<file path="config.mk">
export PLATFORM = asap7
export DESIGN_NAME = odd_even_sorter
export DESIGN_NICKNAME = d
export VERILOG_FILES = /design/src/rtl/odd_even_sorter.sv
export SDC_FILE = /design/constraint.sdc
export NUM_CORES = 1
export LEC_CHECK = 0
export ABC_AREA = 1
export BUFFER_PORTS_ARGS = -buffer_cell BUFx2_ASAP7_75t_R
export CORE_ASPECT_RATIO = 0.9
export CORE_MARGIN = 3
export CORE_UTILIZATION = 58
export CORNER = WC
export DETAILED_ROUTE_END_ITERATION = 12
export HOLD_SLACK_MARGIN = 2.0
export PLACE_DENSITY = 0.8
export SLEW_MARGIN = 20
export SYNTH_ARGS = -nofsm -noshare
export SYNTH_HDL_FRONTEND = slang
export SYNTH_SLANG_ARGS = --single-unit
</file>
<file path="constraint.sdc">
# times in ps, capacitances in fF
create_clock -name clk -period 575 [get_ports clk]
set_input_delay 115 -clock clk [delete_from_list [all_inputs] [get_ports clk]]
set_output_delay 115 -clock clk [all_outputs]
set_load 2 [all_outputs]
</file>
<file path="src/rtl/odd_even_sorter.sv">
// Serial-in/serial-out sorter: loads N words, runs N odd-even transposition
// phases in place, then streams the sorted frame out.
module odd_even_sorter #(
    parameter int DATA_W = 32,
    parameter int N      = 10,
    parameter bit SIGNED = 1'b1
) (
    input  logic              clk,
    input  logic              rst,
    input  logic [DATA_W-1:0] data_serial_i,
    input  logic              valid_i,
    input  logic              desc_i,
    output logic              ready_o,
    output logic [DATA_W-1:0] data_serial_o,
    output logic              valid_o,
    output logic              busy_o
);

    localparam int CW = $clog2(N) + 1;
    localparam logic [CW-1:0] LAST = CW'(N - 1);
    localparam logic [CW-1:0] NCNT = CW'(N);

    localparam logic [1:0] S_LOAD = 2'd0;
    localparam logic [1:0] S_SORT = 2'd1;
    localparam logic [1:0] S_OUT  = 2'd2;

    logic [1:0]        state_q, state_d;
    logic [CW-1:0]     ld_cnt_q, ld_cnt_d;
    logic [CW-1:0]     ph_q, ph_d;
    logic [CW-1:0]     k_q, k_d;
    logic              desc_q, desc_d;
    logic [DATA_W-1:0] dout_q, dout_d;
    logic              vout_q, vout_d;
    logic [DATA_W-1:0] mem_q [N];
    logic [DATA_W-1:0] mem_d [N];

    function automatic logic out_of_order(
        input logic [DATA_W-1:0] a,
        input logic [DATA_W-1:0] b,
        input logic              desc
    );
        logic gt;
        logic lt;
        if (SIGNED) begin
            gt = $signed(a) > $signed(b);
            lt = $signed(a) < $signed(b);
        end else begin
            gt = a > b;
            lt = a < b;
        end
        return desc ? lt : gt;
    endfunction

    always_comb begin
        state_d  = state_q;
        ld_cnt_d = ld_cnt_q;
        ph_d     = ph_q;
        k_d      = k_q;
        desc_d   = desc_q;
        dout_d   = dout_q;
        vout_d   = 1'b0;
        mem_d    = mem_q;
        unique case (state_q)
            S_LOAD: begin
                if (valid_i) begin
                    for (int i = 0; i < N; i++) begin
                        if (ld_cnt_q == CW'(i)) begin
                            mem_d[i] = data_serial_i;
                        end
                    end
                    if (ld_cnt_q == '0) begin
                        desc_d = desc_i;
                    end
                    if (ld_cnt_q == LAST) begin
                        state_d  = S_SORT;
                        ld_cnt_d = '0;
                        ph_d     = '0;
                    end else begin
                        ld_cnt_d = ld_cnt_q + 1'b1;
                    end
                end
            end
            S_SORT: begin
                // pairs within one phase are disjoint, so all swap in parallel
                for (int i = 0; i < N - 1; i++) begin
                    if (i[0] == ph_q[0] &&
                        out_of_order(mem_q[i], mem_q[i+1], desc_q)) begin
                        mem_d[i]   = mem_q[i+1];
                        mem_d[i+1] = mem_q[i];
                    end
                end
                if (ph_q == LAST) begin
                    state_d = S_OUT;
                    ph_d    = '0;
                    k_d     = '0;
                end else begin
                    ph_d = ph_q + 1'b1;
                end
            end
            S_OUT: begin
                // k == N is a drain cycle so the last word stays visible
                if (k_q == NCNT) begin
                    state_d  = S_LOAD;
                    k_d      = '0;
                    ld_cnt_d = '0;
                end else begin
                    for (int i = 0; i < N; i++) begin
                        if (k_q == CW'(i)) begin
                            dout_d = mem_q[i];
                        end
                    end
                    vout_d = 1'b1;
                    k_d    = k_q + 1'b1;
                end
            end
            default: begin
                state_d = S_LOAD;
            end
        endcase
    end

    always_ff @(posedge clk) begin
        if (rst) begin
            state_q  <= S_LOAD;
            ld_cnt_q <= '0;
            ph_q     <= '0;
            k_q      <= '0;
            desc_q   <= 1'b0;
            dout_q   <= '0;
            vout_q   <= 1'b0;
        end else begin
            state_q  <= state_d;
            ld_cnt_q <= ld_cnt_d;
            ph_q     <= ph_d;
            k_q      <= k_d;
            desc_q   <= desc_d;
            dout_q   <= dout_d;
            vout_q   <= vout_d;
        end
    end

    always_ff @(posedge clk) begin
        mem_q <= mem_d;
    end

    assign ready_o       = (state_q == S_LOAD);
    assign busy_o        = (state_q != S_LOAD);
    assign valid_o       = vout_q;
    assign data_serial_o = dout_q;

endmodule

</file>
<file path="asap7_excerpts/config.mk">
# From asap7/config.mk (excerpt)
# The design's config.mk overrides what is set with ?=.
export DONT_USE_CELLS          = *x1p*_ASAP7* *xp*_ASAP7*
export DONT_USE_CELLS          += SDF* ICG*
export MIN_ROUTING_LAYER       ?= M2
export MIN_CLK_ROUTING_LAYER   ?= M4
export MAX_ROUTING_LAYER       ?= M7
</file>
<file path="asap7_excerpts/tech.lef">
# From asap7/lef/asap7_tech_1x_201209.lef (excerpt)
LAYER M1
  TYPE ROUTING ;
  DIRECTION VERTICAL ;
  PITCH 0.036 ;
  WIDTH 0.018 ;
END M1
LAYER M2
  TYPE ROUTING ;
  DIRECTION HORIZONTAL ;
  WIDTH 0.018 ;
  PITCH 0.045 0.036 ;
END M2
LAYER M3
  TYPE ROUTING ;
  DIRECTION VERTICAL ;
  PITCH 0.036 ;
  WIDTH 0.018 ;
END M3
LAYER M4
  TYPE ROUTING ;
  DIRECTION HORIZONTAL ;
  PITCH 0.048 ;
  WIDTH 0.024 ;
END M4
LAYER M5
  TYPE ROUTING ;
  DIRECTION VERTICAL ;
  PITCH 0.048 ;
  WIDTH 0.024 ;
END M5
LAYER M6
  TYPE ROUTING ;
  DIRECTION HORIZONTAL ;
  PITCH 0.064 ;
  WIDTH 0.032 ;
END M6
LAYER M7
  TYPE ROUTING ;
  DIRECTION VERTICAL ;
  PITCH 0.064 ;
  WIDTH 0.032 ;
  TYPE ROUTING ;
  DIRECTION VERTICAL ;
END M7
# From asap7/lef/asap7sc7p5t_28_R_1x_220121a.lef (excerpt)
SITE asap7sc7p5t
  CLASS CORE ;
  SIZE 0.054 BY 0.270 ;
END asap7sc7p5t
</file>
<file path="asap7_excerpts/setRC.tcl">
# From asap7/setRC.tcl (excerpt)
# Resistance in kohm and capacitance in fF, per um of wire. Final timing uses extracted values instead.
set_layer_rc -layer M2 -resistance 4.62311E-02 -capacitance 1.84542E-01
set_layer_rc -layer M3 -resistance 3.63251E-02 -capacitance 1.53955E-01
set_layer_rc -layer M4 -resistance 2.03083E-02 -capacitance 1.89434E-01
set_layer_rc -layer M5 -resistance 1.93005E-02 -capacitance 1.71593E-01
set_layer_rc -layer M6 -resistance 1.18619E-02 -capacitance 1.76146E-01
set_layer_rc -layer M7 -resistance 1.25311E-02 -capacitance 1.47030E-01
set_wire_rc -signal -resistance 3.23151E-02 -capacitance 1.73323E-01
set_wire_rc -clock -resistance 5.13971E-02 -capacitance 1.44549E-01
</file>
<file path="asap7_excerpts/cells.lib">
/* Parts of the Liberty data used for synthesis and timing (excerpt, values as in the source).
   Cells: for some kinds of gate, the type with the most instances after synthesis (run 1). It also
   covers part of the worst setup path after synthesis (run 1). Delay tables are given for some arcs
   of that path. Units and nominal conditions, the same in each file, are given once. Other cells,
   attributes and tables are omitted. */
/* asap7/lib/NLDM/asap7sc7p5t_INVBUF_RVT_SS_nldm_220122.lib.gz */
library (asap7sc7p5t_INVBUF_RVT_SS_nldm_211120) {
  delay_model : table_lookup;
  capacitive_load_unit (1,ff);
  leakage_power_unit : "1pW";
  time_unit : "1ps";
  voltage_unit : "1V";
  nom_temperature : 100;
  nom_voltage : 0.63;
  operating_conditions (PVT_0P63V_100C) {
    process : 1;
    temperature : 100;
    voltage : 0.63;
  }
  cell (INVx1_ASAP7_75t_R) {
    area : 0.04374;
    leakage_power () {
      value : 707.158;
    }
    pin (Y) {
      direction : output;
      function : "!A";
    }
    pin (A) {
      direction : input;
      capacitance : 0.578766;
    }
  }
}
/* asap7/lib/NLDM/asap7sc7p5t_OA_RVT_SS_nldm_211120.lib.gz */
library (asap7sc7p5t_OA_RVT_SS_nldm_211120) {
  cell (OAI21x1_ASAP7_75t_R) {
    area : 0.11664;
    leakage_power () {
      value : 1909.21;
    }
    pin (Y) {
      direction : output;
      function : "(!A1 * !A2) + (!B)";
    }
    pin (A1) {
      direction : input;
      capacitance : 1.02824;
    }
    pin (A2) {
      direction : input;
      capacitance : 0.874367;
    }
    pin (B) {
      direction : input;
      capacitance : 1.16756;
    }
  }
}
/* asap7/lib/NLDM/asap7sc7p5t_SIMPLE_RVT_SS_nldm_211120.lib.gz */
library (asap7sc7p5t_SIMPLE_RVT_SS_nldm_211120) {
  lu_table_template (delay_template_7x7_x1) {
    variable_1 : input_net_transition;
    variable_2 : total_output_net_capacitance;
  }
  cell (NAND2x1_ASAP7_75t_R) {
    area : 0.08748;
    leakage_power () {
      value : 1019.9;
    }
    pin (Y) {
      direction : output;
      function : "(!A) + (!B)";
      timing () {
        related_pin : "B";
        timing_sense : negative_unate;
        timing_type : combinational;
        cell_rise (delay_template_7x7_x1) {
          index_1 ("5, 10, 20, 40, 80, 160, 320");
          index_2 ("0.72, 1.44, 2.88, 5.76, 11.52, 23.04, 46.08");
          values ( \
            "12.3744, 17.2705, 26.6898, 45.2205, 82.0822, 155.694, 302.851", \
            "13.9611, 18.9133, 28.3629, 46.9443, 83.8282, 157.491, 304.64", \
            "17.548, 22.3197, 31.8669, 50.5575, 87.4359, 161.049, 308.168", \
            "23.1055, 29.3877, 39.2225, 57.8283, 94.6082, 168.332, 315.63", \
            "30.7731, 39.3122, 52.6255, 72.7843, 109.539, 182.741, 330.503", \
            "41.2719, 53.0757, 71.5333, 99.1841, 140.36, 213.306, 360.3", \
            "56.4957, 71.9807, 96.7436, 134.789, 192.036, 275.345, 422.132" \
          );
        }
      }
    }
    pin (A) {
      direction : input;
      capacitance : 0.924899;
    }
    pin (B) {
      direction : input;
      capacitance : 0.924444;
    }
  }
  cell (NOR2x1_ASAP7_75t_R) {
    area : 0.08748;
    leakage_power () {
      value : 1352.53;
    }
    pin (Y) {
      direction : output;
      function : "(!A * !B)";
      timing () {
        related_pin : "B";
        timing_sense : negative_unate;
        timing_type : combinational;
        cell_rise (delay_template_7x7_x1) {
          index_1 ("5, 10, 20, 40, 80, 160, 320");
          index_2 ("0.72, 1.44, 2.88, 5.76, 11.52, 23.04, 46.08");
          values ( \
            "12.1889, 16.9342, 26.1668, 44.5129, 81.1016, 154.208, 300.317", \
            "13.4956, 18.2622, 27.5688, 45.9378, 82.7083, 155.675, 301.895", \
            "16.5138, 21.2471, 30.6211, 48.9933, 85.4895, 158.619, 304.702", \
            "20.4932, 26.8619, 36.9603, 55.316, 91.9271, 164.929, 310.919", \
            "25.4163, 33.7926, 47.462, 68.3238, 104.858, 177.894, 323.032", \
            "30.898, 42.3245, 60.5409, 88.2329, 130.883, 203.894, 349.498", \
            "36.5327, 51.5052, 75.9461, 112.316, 169.817, 256.109, 400.973" \
          );
        }
      }
    }
    pin (A) {
      direction : input;
      capacitance : 0.940205;
    }
    pin (B) {
      direction : input;
      capacitance : 0.955654;
    }
  }
}
</file>
== Word-level counts from Yosys, hierarchy flattened ==
Index checks and enable logic that the tools add are counted.
Word-level totals
  output and inout port bits: 35
  word-level logic and storage cells: 181
  bits of input ports: 36
  bits in registers: 371
Cells by class
  add/sub/neg operators: 3
  mux-type cells: 61
  equality and inequality tests: 45
  reductions and logical operators: 34
  bitwise gates (word level): 3
  order comparisons: 18
Operator list (number)
  two-way mux 64 bit: 13
  two-way mux 32 bit: 20
  one-hot mux 320 bit (2 select lines): 1
  two-way mux 320 bit: 1
  > comparator 32 bit: 9
  less-than comparator 32 bit: 9
  AND reduction 4 bit: 11
  == test 5 x 3 -> 1 bit, second input constant: 8
  two-way mux 5 bit: 8
  == test 5 x 4 -> 1 bit, second input constant: 6
  one-hot mux 5 bit (2 select lines): 3
  inequality test 3 bit, second input constant: 8
  == test 5 x 2 -> 1 bit, second input constant: 4
  inequality test 2 x 1 -> 1 bit, second input constant: 10
  adder 5 x 1 -> 5 bit, second input constant: 3
  AND reduction 3 bit: 4
  == test 5 x 1 -> 1 bit, second input constant: 2
  zero test 5 bit: 2
  two-way mux 1 bit: 10
  inequality test 2 bit, second input constant: 5
  nonzero test 10 bit: 1
  logical AND 1 bit: 9
  two-way mux 2 bit: 4
  nonzero test 2 bit: 4
  other kinds (7): 9

== Longest topological paths before layout ==
Gate-level depths: netlist (run 1).
  depth in word-level cells: 17
  gate-level depth with buffers: 19
  depth with buffers taken out: 16

== Worst setup path after synthesis (run 1) ==
OpenSTA, ideal clock, no wires.
  path kind: register -> register
  start point: reg mem_q[60] (netlist bit)
  end point: reg mem_q[16] (netlist bit)
  path slack: -26.5 ps
  period minus slack after synthesis: 601.5 ps
  setup time: 28.5 ps
  path buffers: 1
  stages on the path, launching flop included: 17
  arrival time: 573.0 ps
  path through: DFFHQNx1 > INVx2 > NAND2x1 > NAND2x1 > NOR2x1 > NAND2x1 > NOR2x1 > NAND2x1 > INVx1 > OAI21x1 > AOI21x1 > AOI21x1 > AOI21x1 > NOR2x2 > BUFx3 > NAND2x1 > OA21x2
Between the ends
  cells in the longest elaborated chain, start to end: 5
Ends and longest elaborated chain
  start: declaration: line 34  | logic [DATA_W-1:0] mem_q [N];
  start signal: assignment: line 143  | mem_q <= mem_d;
  > comparator 32 bit / less-than comparator 32 bit (equally long branches): line 45, 46
  two-way mux 1 bit *: line 51  | return desc ? lt : gt;
  logical AND 1 bit *: line 86  | if (i[0] == ph_q[0] &&
  inequality test 2 bit (no source line) *
  AND reduction 4 bit (no source line) *
Every way passes the cells marked *; elsewhere a longest branch is shown, timed or not.
A chain may end at the register's enable or synchronous reset.

== Worst setup path in the final report (run 1) ==
  start point: reg mem_q[210] (netlist bit)
  end point: reg mem_q[202] (netlist bit)
Between the ends
  cells in the longest elaborated chain, start to end: 6
Ends and longest elaborated chain
  > comparator 32 bit / less-than comparator 32 bit (equally long branches): line 45, 46
  two-way mux 1 bit: line 51
  logical AND 1 bit: line 86
  two-way mux 64 bit: line 86
  two-way mux 64 bit: line 63  | unique case (state_q)
  one-hot mux 320 bit (2 select lines): line 63
Parallel ways exist; a longest one is shown, timed or not. The select of a mux whose other input is x is not followed.

== The excerpt's cells in the synthesized netlist (run 1) ==
Instances and area
  NAND2x1: number 791, area 69.197 µm²
  INVx1: number 599, area 26.200 µm²
  NOR2x1: number 576, area 50.388 µm²
  OAI21x1: number 556, area 64.852 µm²
  other types (30): number 2614, area 357.443 µm²
  total: number 5136, area 568.081 µm²

== Slew, load and delay along the worst setup path after synthesis (run 1) ==
OpenSTA, ideal clock, no wires.
Start of the path
  path kind: register -> register
  launch clock arrival: 0.0 ps
Arc by arc
  DFFHQNx1: timing arc CLK -> QN, edges rise -> rise, input transition 0.0 ps, fanout 4, load 3.86 fF, cell delay 94.4 ps
  INVx2: timing arc A -> Y, edges rise -> fall, input transition 71.9 ps, fanout 5, load 4.36 fF, cell delay 35.4 ps
  NAND2x1: timing arc B -> Y, edges fall -> rise, input transition 38.0 ps, fanout 1, load 0.92 fF, cell delay 24.3 ps
  NAND2x1: timing arc A -> Y, edges rise -> fall, input transition 31.8 ps, fanout 2, load 1.91 fF, cell delay 22.9 ps
  NOR2x1: timing arc B -> Y, edges fall -> rise, input transition 31.5 ps, fanout 1, load 0.92 fF, cell delay 20.4 ps
  NAND2x1: timing arc B -> Y, edges rise -> fall, input transition 25.8 ps, fanout 2, load 1.96 fF, cell delay 21.3 ps
  NOR2x1: timing arc A -> Y, edges fall -> rise, input transition 25.7 ps, fanout 3, load 2.52 fF, cell delay 31.6 ps
  NAND2x1: timing arc B -> Y, edges rise -> fall, input transition 43.3 ps, fanout 2, load 1.64 fF, cell delay 24.4 ps
  INVx1: timing arc A -> Y, edges fall -> rise, input transition 27.4 ps, fanout 1, load 1.17 fF, cell delay 20.5 ps
  OAI21x1: timing arc B -> Y, edges rise -> fall, input transition 24.7 ps, fanout 1, load 0.88 fF, cell delay 18.3 ps
  AOI21x1: timing arc A2 -> Y, edges fall -> rise, input transition 19.3 ps, fanout 2, load 1.84 fF, cell delay 25.8 ps
  AOI21x1: timing arc A2 -> Y, edges rise -> fall, input transition 41.9 ps, fanout 6, load 3.50 fF, cell delay 32.8 ps
  AOI21x1: timing arc A2 -> Y, edges fall -> rise, input transition 47.2 ps, fanout 2, load 3.84 fF, cell delay 45.5 ps
  NOR2x2: timing arc B -> Y, edges rise -> fall, input transition 71.1 ps, fanout 10, load 6.98 fF, cell delay 47.2 ps
  BUFx3: timing arc A -> Y, edges fall -> fall, input transition 50.9 ps, fanout 10, load 9.24 fF, cell delay 55.2 ps
  NAND2x1: timing arc B -> Y, edges fall -> rise, input transition 38.2 ps, fanout 1, load 0.53 fF, cell delay 21.0 ps
  OA21x2: timing arc B -> Y, edges rise -> rise, input transition 22.1 ps, fanout 1, load 0.52 fF, cell delay 32.1 ps
At the end point
  arrival time: 573.0 ps
  required time: 546.5 ps
  path slack: -26.5 ps

==> results of run 1 <==
## layer usage
| layer | track usage [%] | up-vias | routed length, microns |
|---|---|---|---|
| M1 | - | 17873 | - |
| M2 | 29.28 | 24769 | 5224 |
| M3 | 24.37 | 3376 | 7106 |
| M4 | 4.224 | 212 | 2438 |
| M5 | 1.603 | 7 | 322 |
| M6 | 0 | 3 | 4 |
| M7 | 0 | - | 2 |
## sequential cells by signal, summed over array words and instances, names as in the netlist
signal         flops
data_serial_o     32
desc_q             1
k_q                5
ld_cnt_q           5
mem_q            320
ph_q               5
state_q            2
valid_o            1
## synthesized netlist by cell type (147+ instances only)
master / instances / area, sq um
NAND2x1: 791 / 69.20
INVx1: 599 / 26.20
NOR2x1: 576 / 50.39
OAI21x1: 556 / 64.85
AOI21x1: 470 / 54.82
DFFHQNx1: 371 / 108.2
BUFx2: 263 / 19.17
AND3x1: 220 / 19.25
AO21x1: 214 / 18.72
XNOR2x2: 197 / 31.59
AND2x2: 182 / 15.92
OA21x2: 147 / 15.00
## timing repair
action | 4_1_cts | 5_1_grt
setup buffers | 83 | 34
gates cloned | 26 | 13
pin swaps | 83 | 63
endpoints found under the setup margin | 299 | 320
resized for setup | 234 | 107
## power by group through the flow
stage               sequential [mW]  combinational (mW)  clock (mW)
floorplan                     0.829                1.14           0
global placement              0.836                1.43           0
detailed placement            0.840                1.45           0
CTS                           0.814                1.54       0.509
global route                  0.820                1.64       0.527
finish                        0.816                1.59       0.511
## path summary, 6_finish.rpt
path,start,endpoint,slack (ps)
worst max register to register,mem_q[210],mem_q[202],-50
worst min-delay path,desc_i,desc_q,26
worst min register to register,mem_q[288],mem_q[288],95
worst max-delay path,mem_q[210],mem_q[202],-50
## logic make-up after synthesis
| group | synth area share [%] |
|---|---|
| xor gates and xnor gates | 8.277 |
| AOI/OAI and AO/OA | 29.89 |
| buffers and inverters | 9.966 |
| adders and majority gates | 0.8778 |
| and+or+nand+nor | 31.95 |
| DFF | 19.04 |
## layout make-up
class / count / area (sq um) / share of cell area, %
inverter: 610 / 27.19 / 4.114
clock buffer: 40 / 9.885 / 1.496
timing repair buffer: 1006 / 95.85 / 14.50
multi-input combinational: 3789 / 411.5 / 62.26
tap: 273 / 7.961 / 1.204
clock inverter: 4 / 0.2916 / 0.04412
sequential: 371 / 108.2 / 16.38
## worst max-delay path: stages (launching register included)
cell and delay (ps):
DFFHQNx1 101, BUFx2 43, XNOR2x2 56, NAND2x1 27, NOR2x1 21, AND2x2 32
NAND2x1 20, AOI21x1 19, OAI21x1 26, OAI21x1 24, BUFx3 41, NOR2x2 26
BUFx6f 39, BUFx6f 28, BUFx12f 24, AND2x2 30, NOR2x1 18, OAI21x1 20
## through the flow
| stage | hold WS (ps) | power, mW | setup WS (ps) |
|---|---|---|---|
| floorplan | 92.66 | 1.967 | -21.97 |
| global placement | 94.84 | 2.264 | -37.56 |
| detailed placement | 95.00 | 2.290 | -53.27 |
| CTS | 19.46 | 2.862 | -26.08 |
| global route | 17.91 | 2.991 | -61.93 |
| finish | 25.90 | 2.915 | -50.02 |
==> run summary, run 1 <==
Mapped Avg Cell Area: 0.1106 sq um
FF+latch count, synth: 371
CTS Buf Count: 24
fill count: 4613
worst-case reg-to-reg path depth: 17
CP max FO: 6
setup TNS: -8420 ps
hpwl dp: 11.87 mm
Syn-to-layout area delta: 16.34%
die height: 35.69 microns
Final Wtd Congestion: 0.6385
Critical Path AT: 742 ps
Max Fclk: 1600 MHz
diode count: 0
max-cap viol count: 0
vias per cell: 7.589
PortBufs: 70
synth unique cells: 34
Clock Power Share: 17.5%
Final #Nets: 5838
Clock Latency Late Sink: 142 ps
clk buf depth: 3
Inst Count DP: 5894
P_sw: 1.178 mW
pin count of the biggest net entering global routing: 80
Slew @ Worst Pin: 234.3 ps
total of warnings raised by yosys: 1
H-tree Lvls: 1
cell area after layout: 660.9 sq um
Worst Path Required: 692 ps
IO Count: 71
grt ovf: 0
die width: 38.99 microns
RSZ-0062 raised after global routing: yes
# hold bufs at CTS: 0
Setup WS post-layout: -50.02 ps
Core ar.: 969.4 sq um
num rows: 109
Final Non-Filler Cells: 6093
total number of vias: 46240
placed inst area: 620.8 sq um
status: finished, violations left
die area: 1392 sq um
layout cell share with drive strength beyond 1: 32.66%
TritonCTS clock tree: done
Switching Share: 40.41%
Pre-antenna DRT Iters: 4
max-slew violations: 0
Post-Synthesis Cell Area: 568.1 sq um
Crit Path Category: reg2reg
Clock Tree Root: BUFx8
# setup viols final: 294
Power per Cell Area: 4410 nW/um^2
sequential area share after synthesis: 19.04%
total wire length: 15.10 mm
Clock Sinks: 371
most common cell after layout, fill and taps aside: NAND2x1
Max-slew headroom: 26.77%
Initial Util: 58.60%
hold crit path type: in2reg
gr usage total: 12.29%
CP Launch Type: register
Seq pwr share: 28.0%
vias in the first global route: 40754
ys flop type: DFFHQNx1
commonest cells after routing, fill and taps aside: NAND2x1, BUFx2, INVx1
drt wl/cell: 2.478 microns
DR iter-0 viols: 679
Syn Inst Count: 5136
FFs w/ async S/R, synth: 0%
Finished Core Util: 68.18%
violated checks: setup timing
first-pass GRT wire length: 22.06 mm
period utilization: 108.7%
Synthesized Nets: 5172
P_leak: 9413 nW
maximum VDD drop: 0.003257 V
DRC Markers: 0
CP Capture Type: register
min Tclk post-route: 625.0 ps
Pint: 1.727 mW
CTS clk-pin slew, worst paths: 25 ps
Worst Clk Skew: 15.09 ps
Hold Path Depth: 2
final hold violation count: 0
final antenna-violating net count: 0
Comb power frac: 54.5%
Power figures use the tool's default switching activity.
==> run 2: changes to the inputs <==
==> constraint.sdc (replaced) <==
# times in ps, capacitances in fF
create_clock -name clk -period 575 [get_ports clk]
set_input_delay 86.25 -clock clk [delete_from_list [all_inputs] [get_ports clk]]
set_output_delay 86.25 -clock clk [all_outputs]
set_load 2 [all_outputs]
==> run 2 against run 1 <==
Effect of this change:
- combinational power is essentially flat
- clock power grew 12%
- die area is the same
- final area shrank 0.28%
- total power grew 1.2%
- clock-buffer cell count shrank 4
- the flow still finishes with violations (setup timing)
- critical path depth shrank 1
- largest power group unchanged
==> run summary, run 2 (same netlist as run 1, synthesis figures left out) <==
period utilization: 108.9% (+0.24 points)
layout cell share with drive strength beyond 1: 32.35% (-0.31 points)
gr usage total: 12.09% (-0.20 points)
cell area after layout: 659.1 sq um (-0.28%)
most flop-heavy register: mem_q
pin count of the biggest net entering global routing: 80 (unchanged)
die width: 38.99 microns (unchanged)
Clock Latency Late Sink: 155 ps (+12 ps)
DRC Markers: 0 (unchanged)
Initial Util: 58.60% (unchanged)
Post-Place Worst Slack: -46.63 ps (+6.639 ps)
CTS Buf Count: 25 (+4.2%)
Switching Share: 40.06% (-0.35 points)
total wire length: 15.11 mm (about the same)
Final Wtd Congestion: 0.6362 (-0.36%)
die area: 1392 sq um (unchanged)
Max-slew headroom: 18.21% (-8.6 points)
status: finished, violations left
commonest cells after routing, fill and taps aside: BUFx2, NAND2x1, INVx1
vias per cell: 7.603 (+0.19%)
min Tclk post-route: 626.4 ps (+1.388 ps)
grt ovf: 0 (unchanged)
# setup viols final: 319 (+8.5%)
die height: 35.69 microns (unchanged)
drt wl/cell: 2.489 microns (+0.44%)
hpwl dp: 11.86 mm (about the same)
Power per Cell Area: 4475 nW/um^2 (+1.5%)
Pint: 1.758 mW (+1.8%)
Inst Count DP: 5898 (+0.068%)
most common cell after layout, fill and taps aside: BUFx2
WHS: 9.712 ps (-16.19 ps)
clk buf depth: 3 (unchanged)
Setup WS post-layout: -51.40 ps (-1.388 ps)
setup TNS: -8800 ps (-379.2 ps)
violated checks: setup timing
CP max FO: 7 (+1)
Seq pwr share: 27.8% (-0.2 points)
Clock Sinks: 371 (unchanged)
diode count: 0 (unchanged)
P_sw: 1.182 mW (+0.31%)
first-pass GRT wire length: 21.71 mm (-1.6%)
Clock Power Share: 19.3% (+1.8 points)
CTS clk-pin slew, worst paths: 24 ps (about the same)
num rows: 109 (unchanged)
final antenna-violating net count: 0 (unchanged)
PortBufs: 70 (unchanged)
TritonCTS clock tree: done
CP Launch Type: register
H-tree Lvls: 1 (unchanged)
vias in the first global route: 39943 (-2.0%)
placed inst area: 621.3 sq um (about the same)
Worst Path Required: 685 ps (-6 ps)
IO Count: 71 (unchanged)
Critical Path AT: 737 ps (-5 ps)
Pre-antenna DRT Iters: 6 (+2)
Final #Nets: 5818 (-0.34%)
CP Capture Type: register
maximum VDD drop: 0.002908 V (-11%)
P_leak: 9355 nW (-0.62%)
Comb power frac: 52.9% (-1.6 points)
Max Fclk: 1596 MHz (-0.22%)
Final Non-Filler Cells: 6072 (-0.34%)
max-slew violations: 0 (unchanged)
Crit Path Category: reg2reg
Slew @ Worst Pin: 261.7 ps (+27.40 ps)
Clock Tree Root: BUFx8
max-cap viol count: 0 (unchanged)
Worst Clk Skew: 27.65 ps (+12.56 ps)
hold crit path type: in2reg
max reg flops: 320 (unchanged)
DR iter-0 viols: 763 (+12%)
Core ar.: 969.4 sq um (unchanged)
total number of vias: 46166 (-0.16%)
RSZ-0062 raised after global routing: yes
final hold violation count: 0 (unchanged)
Syn-to-layout area delta: 16.02%
## run 2: cell types whose count changed in the layout (fill, tap and decap cells not counted), sizes merged
cell	previous run	this run
BUF	1046	1021
INV	614	618
## run 2: critical path: stages (launching register included)
cell      delay [ps]
DFFHQNx1         110
XNOR2x2           73
NAND2x1           27
NOR2x1            25
AND2x2            38
NAND2x2           23
INVx2             16
OAI21x1           16
AOI21x1           26
AOI21x1           28
AOI21x1           30
BUFx6f            34
AOI21x1           19
BUFx6f            43
BUFx12f           37
NAND2x1           19
NAND2x1           22
## run 2: per-layer routing
| layer | up-vias | global-route usage [%] | wire length (microns) |
|---|---|---|---|
| M1 | 17832 | - | - |
| M2 | 24879 | 29.38 | 5313 |
| M3 | 3300 | 23.71 | 7155 |
| M4 | 155 | 4.205 | 2412 |
| M5 | 0 | 1.201 | 232 |
| M6 | 0 | 0 | 0 |
| M7 | - | 0 | 0 |
## run 2: layout make-up
type                            instances  area, sq um
Fill cell                            4619        310.3
Timing Repair Buffer                  985        92.86
Clock buffer                           36        11.05
Clock inverter                          8       0.6561
Sequential cell                       371        108.2
Tap cell                              273        7.961
Multi-Input combinational cell       3789        411.1
Inverter                              610        27.28
## run 2: stage by stage
stage	total power [mW]	util, %
6_report	2.949	67.99
3_5_place_dp	2.291	64.09
2_1_floorplan	1.967	-
4_1_cts	2.858	66.28
3_3_place_gp	2.265	64.09
5_1_grt	3.024	67.99
## run 2: power groups by stage
stage                     clock network [mW]  registers, mW  logic, mW
after CTS                              0.569          0.819       1.47
after detailed placement                   0          0.840       1.45
after global placement                     0          0.837       1.43
after floorplan                            0          0.829       1.14
final                                  0.570          0.820       1.56
after global routing                   0.588          0.824       1.61
## run 2: final timing paths
kind / start / slack [ps] / depth (start not counted) / to
setup / recovery: mem_q[118] / -51 / 16 / mem_q[140]
hold / removal: data_serial_i[27] / 10 / 5 / mem_q[283]
setup reg to reg: mem_q[118] / -51 / 16 / mem_q[140]
hold reg to reg: mem_q[288] / 97 / 2 / mem_q[288]
## run 2: what timing repair did
item	4_1_cts	5_1_grt
cloned	16	24
hold buffers	3	1
setup buffers	37	52
setup endpoints to repair	303	330
endpoints found under the hold margin	6	1
pin swaps	47	87
gates resized for setup	124	203
==> run 3: changes to the inputs <==
Settings changed: GPL_TIMING_DRIVEN set to 0.
==> run 3 against run 2 <==
Effect of this change:
- wire length grew 13%
- core utilization up 2.5 points
- the run still ends with setup timing unresolved
- first-iteration DRC count down 8.0%
- highest routed layer is now M7
- global-route usage up 1.3 points
- non-clock buffer count decreased by 40
- fmax down 4.7%
- worst hold slack better by 12 ps
- flip-flop and latch count unchanged
- sequential share of layout area decreased by 0.58 points
- via count up 4.3%
- total power is 0.67% higher
- sequential power down 0.7%
==> run summary, run 3 (same netlist as run 1, synthesis figures left out) <==
IO Count: 71 (unchanged)
Syn-to-layout area delta: 20.26%
Setup WS post-layout: -82.58 ps (-31.18 ps)
Critical Path AT: 776 ps (+39 ps)
M3 GRT Util: 27.76% (+4.0 points)
die area: 1392 sq um (unchanged)
violated checks: setup timing
hpwl dp: 12.77 mm (+7.7%)
Pre-antenna DRT Iters: 7 (+1)
clk buf depth: 3 (unchanged)
TritonCTS clock tree: done
first-pass GRT wire length: 23.46 mm (+8.0%)
Critical Path End: mem_q[21]
period utilization: 114.4% (+5.4 points)
DR iter-0 viols: 702 (-8.0%)
die height: 35.69 microns (unchanged)
vias per cell: 7.981 (+5.0%)
pin count of the biggest net entering global routing: 22 (-73%)
Clock Latency Late Sink: 150 ps (-5 ps)
Final Non-Filler Cells: 6034 (-0.63%)
Slew @ Worst Pin: 217.7 ps (-44.06 ps)
most common cell after layout, fill and taps aside: NAND2x1
RSZ-0062 raised after global routing: yes
reg2reg end: mem_q[21]
Post-Place Worst Slack: -138.5 ps (-91.83 ps)
grt ovf: 0 (unchanged)
drt wl/cell: 2.823 microns (+13%)
Worst Path Required: 693 ps (+8 ps)
gr usage total: 13.41% (+1.3 points)
max-slew violations: 0 (unchanged)
Clock Tree Root: BUFx8
min Tclk post-route: 657.6 ps (+31.18 ps)
layout cell share with drive strength beyond 1: 35.74% (+3.4 points)
Max Fclk: 1521 MHz (-4.7%)
H-tree Lvls: 1 (unchanged)
CP max FO: 10 (+3)
Final Wtd Congestion: 0.6555 (+3.0%)
number of cells on the critical path: 9 (-7)
status: finished, violations left
worst-case reg-to-reg path depth: 9 (-7)
M4 Usage GRT: 5.128% (+0.92 points)
total wire length: 17.04 mm (+13%)
max-cap viol count: 0 (unchanged)
die width: 38.99 microns (unchanged)
diode count: 0 (unchanged)
Inst Count DP: 5478 (-7.1%)
Worst Clk Skew: 18.68 ps (-8.968 ps)
RR Startpoint: state_q[1]
# setup viols final: 319 (unchanged)
hold crit path type: in2reg
Core ar.: 969.4 sq um (unchanged)
Most Used Layer, Global Route: M2
setup TNS: -16039 ps (-7239 ps)
CTS clk-pin slew, worst paths: 26 ps (about the same)
CP Launch Type: register
num rows: 109 (unchanged)
P_leak: 10220 nW (+9.2%)
vias in the first global route: 41156 (+3.0%)
WP buf/inv: 4 (unchanged)
Max-slew headroom: 31.98% (+14 points)
most flop-heavy register: mem_q
Power per Cell Area: 4346 nW/um^2 (-2.9%)
critical path's top delay family: buffers and inverters
total number of vias: 48156 (+4.3%)
r2r setup slk: -83 ps (-31 ps)
DRC Markers: 0 (unchanged)
CP Capture Type: register
PortBufs: 69 (-1.4%)
max reg flops: 320 (unchanged)
Crit Path Category: reg2reg
slowest CP cell: NOR2x1
maximum VDD drop: 0.003179 V (+9.3%)
Initial Util: 58.60% (unchanged)
final hold violation count: 0 (unchanged)
crit path cell chain: BUFx2, INVx1, NOR2x2, BUFx2, NOR2x1, INVx1, AND2x2, NAND2x1, OA21x2
final antenna-violating net count: 0 (unchanged)
largest stage delay on the critical path: 113 ps (+3 ps)
Clock Sinks: 371 (unchanged)
Setup crit start: state_q[1]
M2 usage: 29.71% (+0.32 points)
commonest cells after routing, fill and taps aside: NAND2x1, OAI21x1, INVx1
Final #Nets: 5779 (-0.67%)
Finished Core Util: 70.47% (+2.5 points)
CTS Buf Count: 24 (-4.0%)
==> run 3: cell types whose count changed in the layout (fill, tap and decap cells not counted), moves of 37 or more <==
cell	delta
BUFx12f	+67
NAND2x2	+119
AND2x4	+37
BUFx2	-184
INVx1	-55
BUFx3	+55
INVx2	+53
NOR2x2	+46
NAND2x1	-119
BUFx6f	+40
AND2x2	-37
NOR2x1	-44
==> run 3: cell type report <==
| type | count | area, sq um |
|---|---|---|
| Tap cell | 273 | 7.961 |
| Clock buffer | 39 | 10.06 |
| Fill cell | 4304 | 286.2 |
| Multi-Input combinational cell | 3791 | 423.7 |
| Buffer | 357 | 43.57 |
| Timing Repair Buffer | 588 | 61.22 |
| Inverter | 610 | 28.11 |
| Sequential cell | 371 | 108.2 |
| Clock inverter | 5 | 0.4228 |
==> run 3: power by group <==
part	switching, mW	internal, mW
Clock	0.239	0.289
Sequential	0.0851	0.728
Combinational	0.899	0.719
Total	1.22	1.74
==> run 3: worst min-delay path by stage <==
stage,cells past startpoint,to,from
final,3,desc_q,desc_i
after global routing,3,desc_q,desc_i
after CTS,3,desc_q,desc_i
after detailed placement,2,mem_q[288],mem_q[288]
after global placement,2,mem_q[288],mem_q[288]
after floorplan,2,mem_q[288],mem_q[288]
==> run 3: layer usage <==
metal  part of all wire, %  vias up  routed length (microns)
M7                   0.070        -                       12
M6                   0.041        6                        7
M5                     3.1       18                      534
M4                      16      401                     2695
M3                      49     3942                     8347
M2                      32    26037                     5437
M1                       -    17752                        -
==> run 3: metrics by stage <==
stage | power, mW | instance area [sq um] | hold WS [ps]
global route | 3.028 | 683.2 | 15.56
detailed placement | 2.132 | 586.1 | 95.88
floorplan | 1.967 | 573.1 | 92.66
CTS | 2.835 | 654.1 | 15.96
global placement | 2.111 | 586.1 | 95.05
finish | 2.969 | 683.2 | 21.48
==> run 3: timing repair <==
item                                    in CTS  in global routing
endpoints found under the hold margin        3                  0
pin swaps                                  208                203
gates cloned                                51                 26
resized for setup                          587                431
hold buffers                                 3                  0
setup buffers                              333                120
endpoints found under the setup margin     354                352
==> run 3: worst register-to-register path: stages (launching register included) <==
cell and delay (ps):
DFFHQNx1 74, BUFx2 49, INVx1 35, NOR2x2 41, BUFx2 90, NOR2x1 118, INVx1 104, AND2x2 57
NAND2x1 25, OA21x2 35
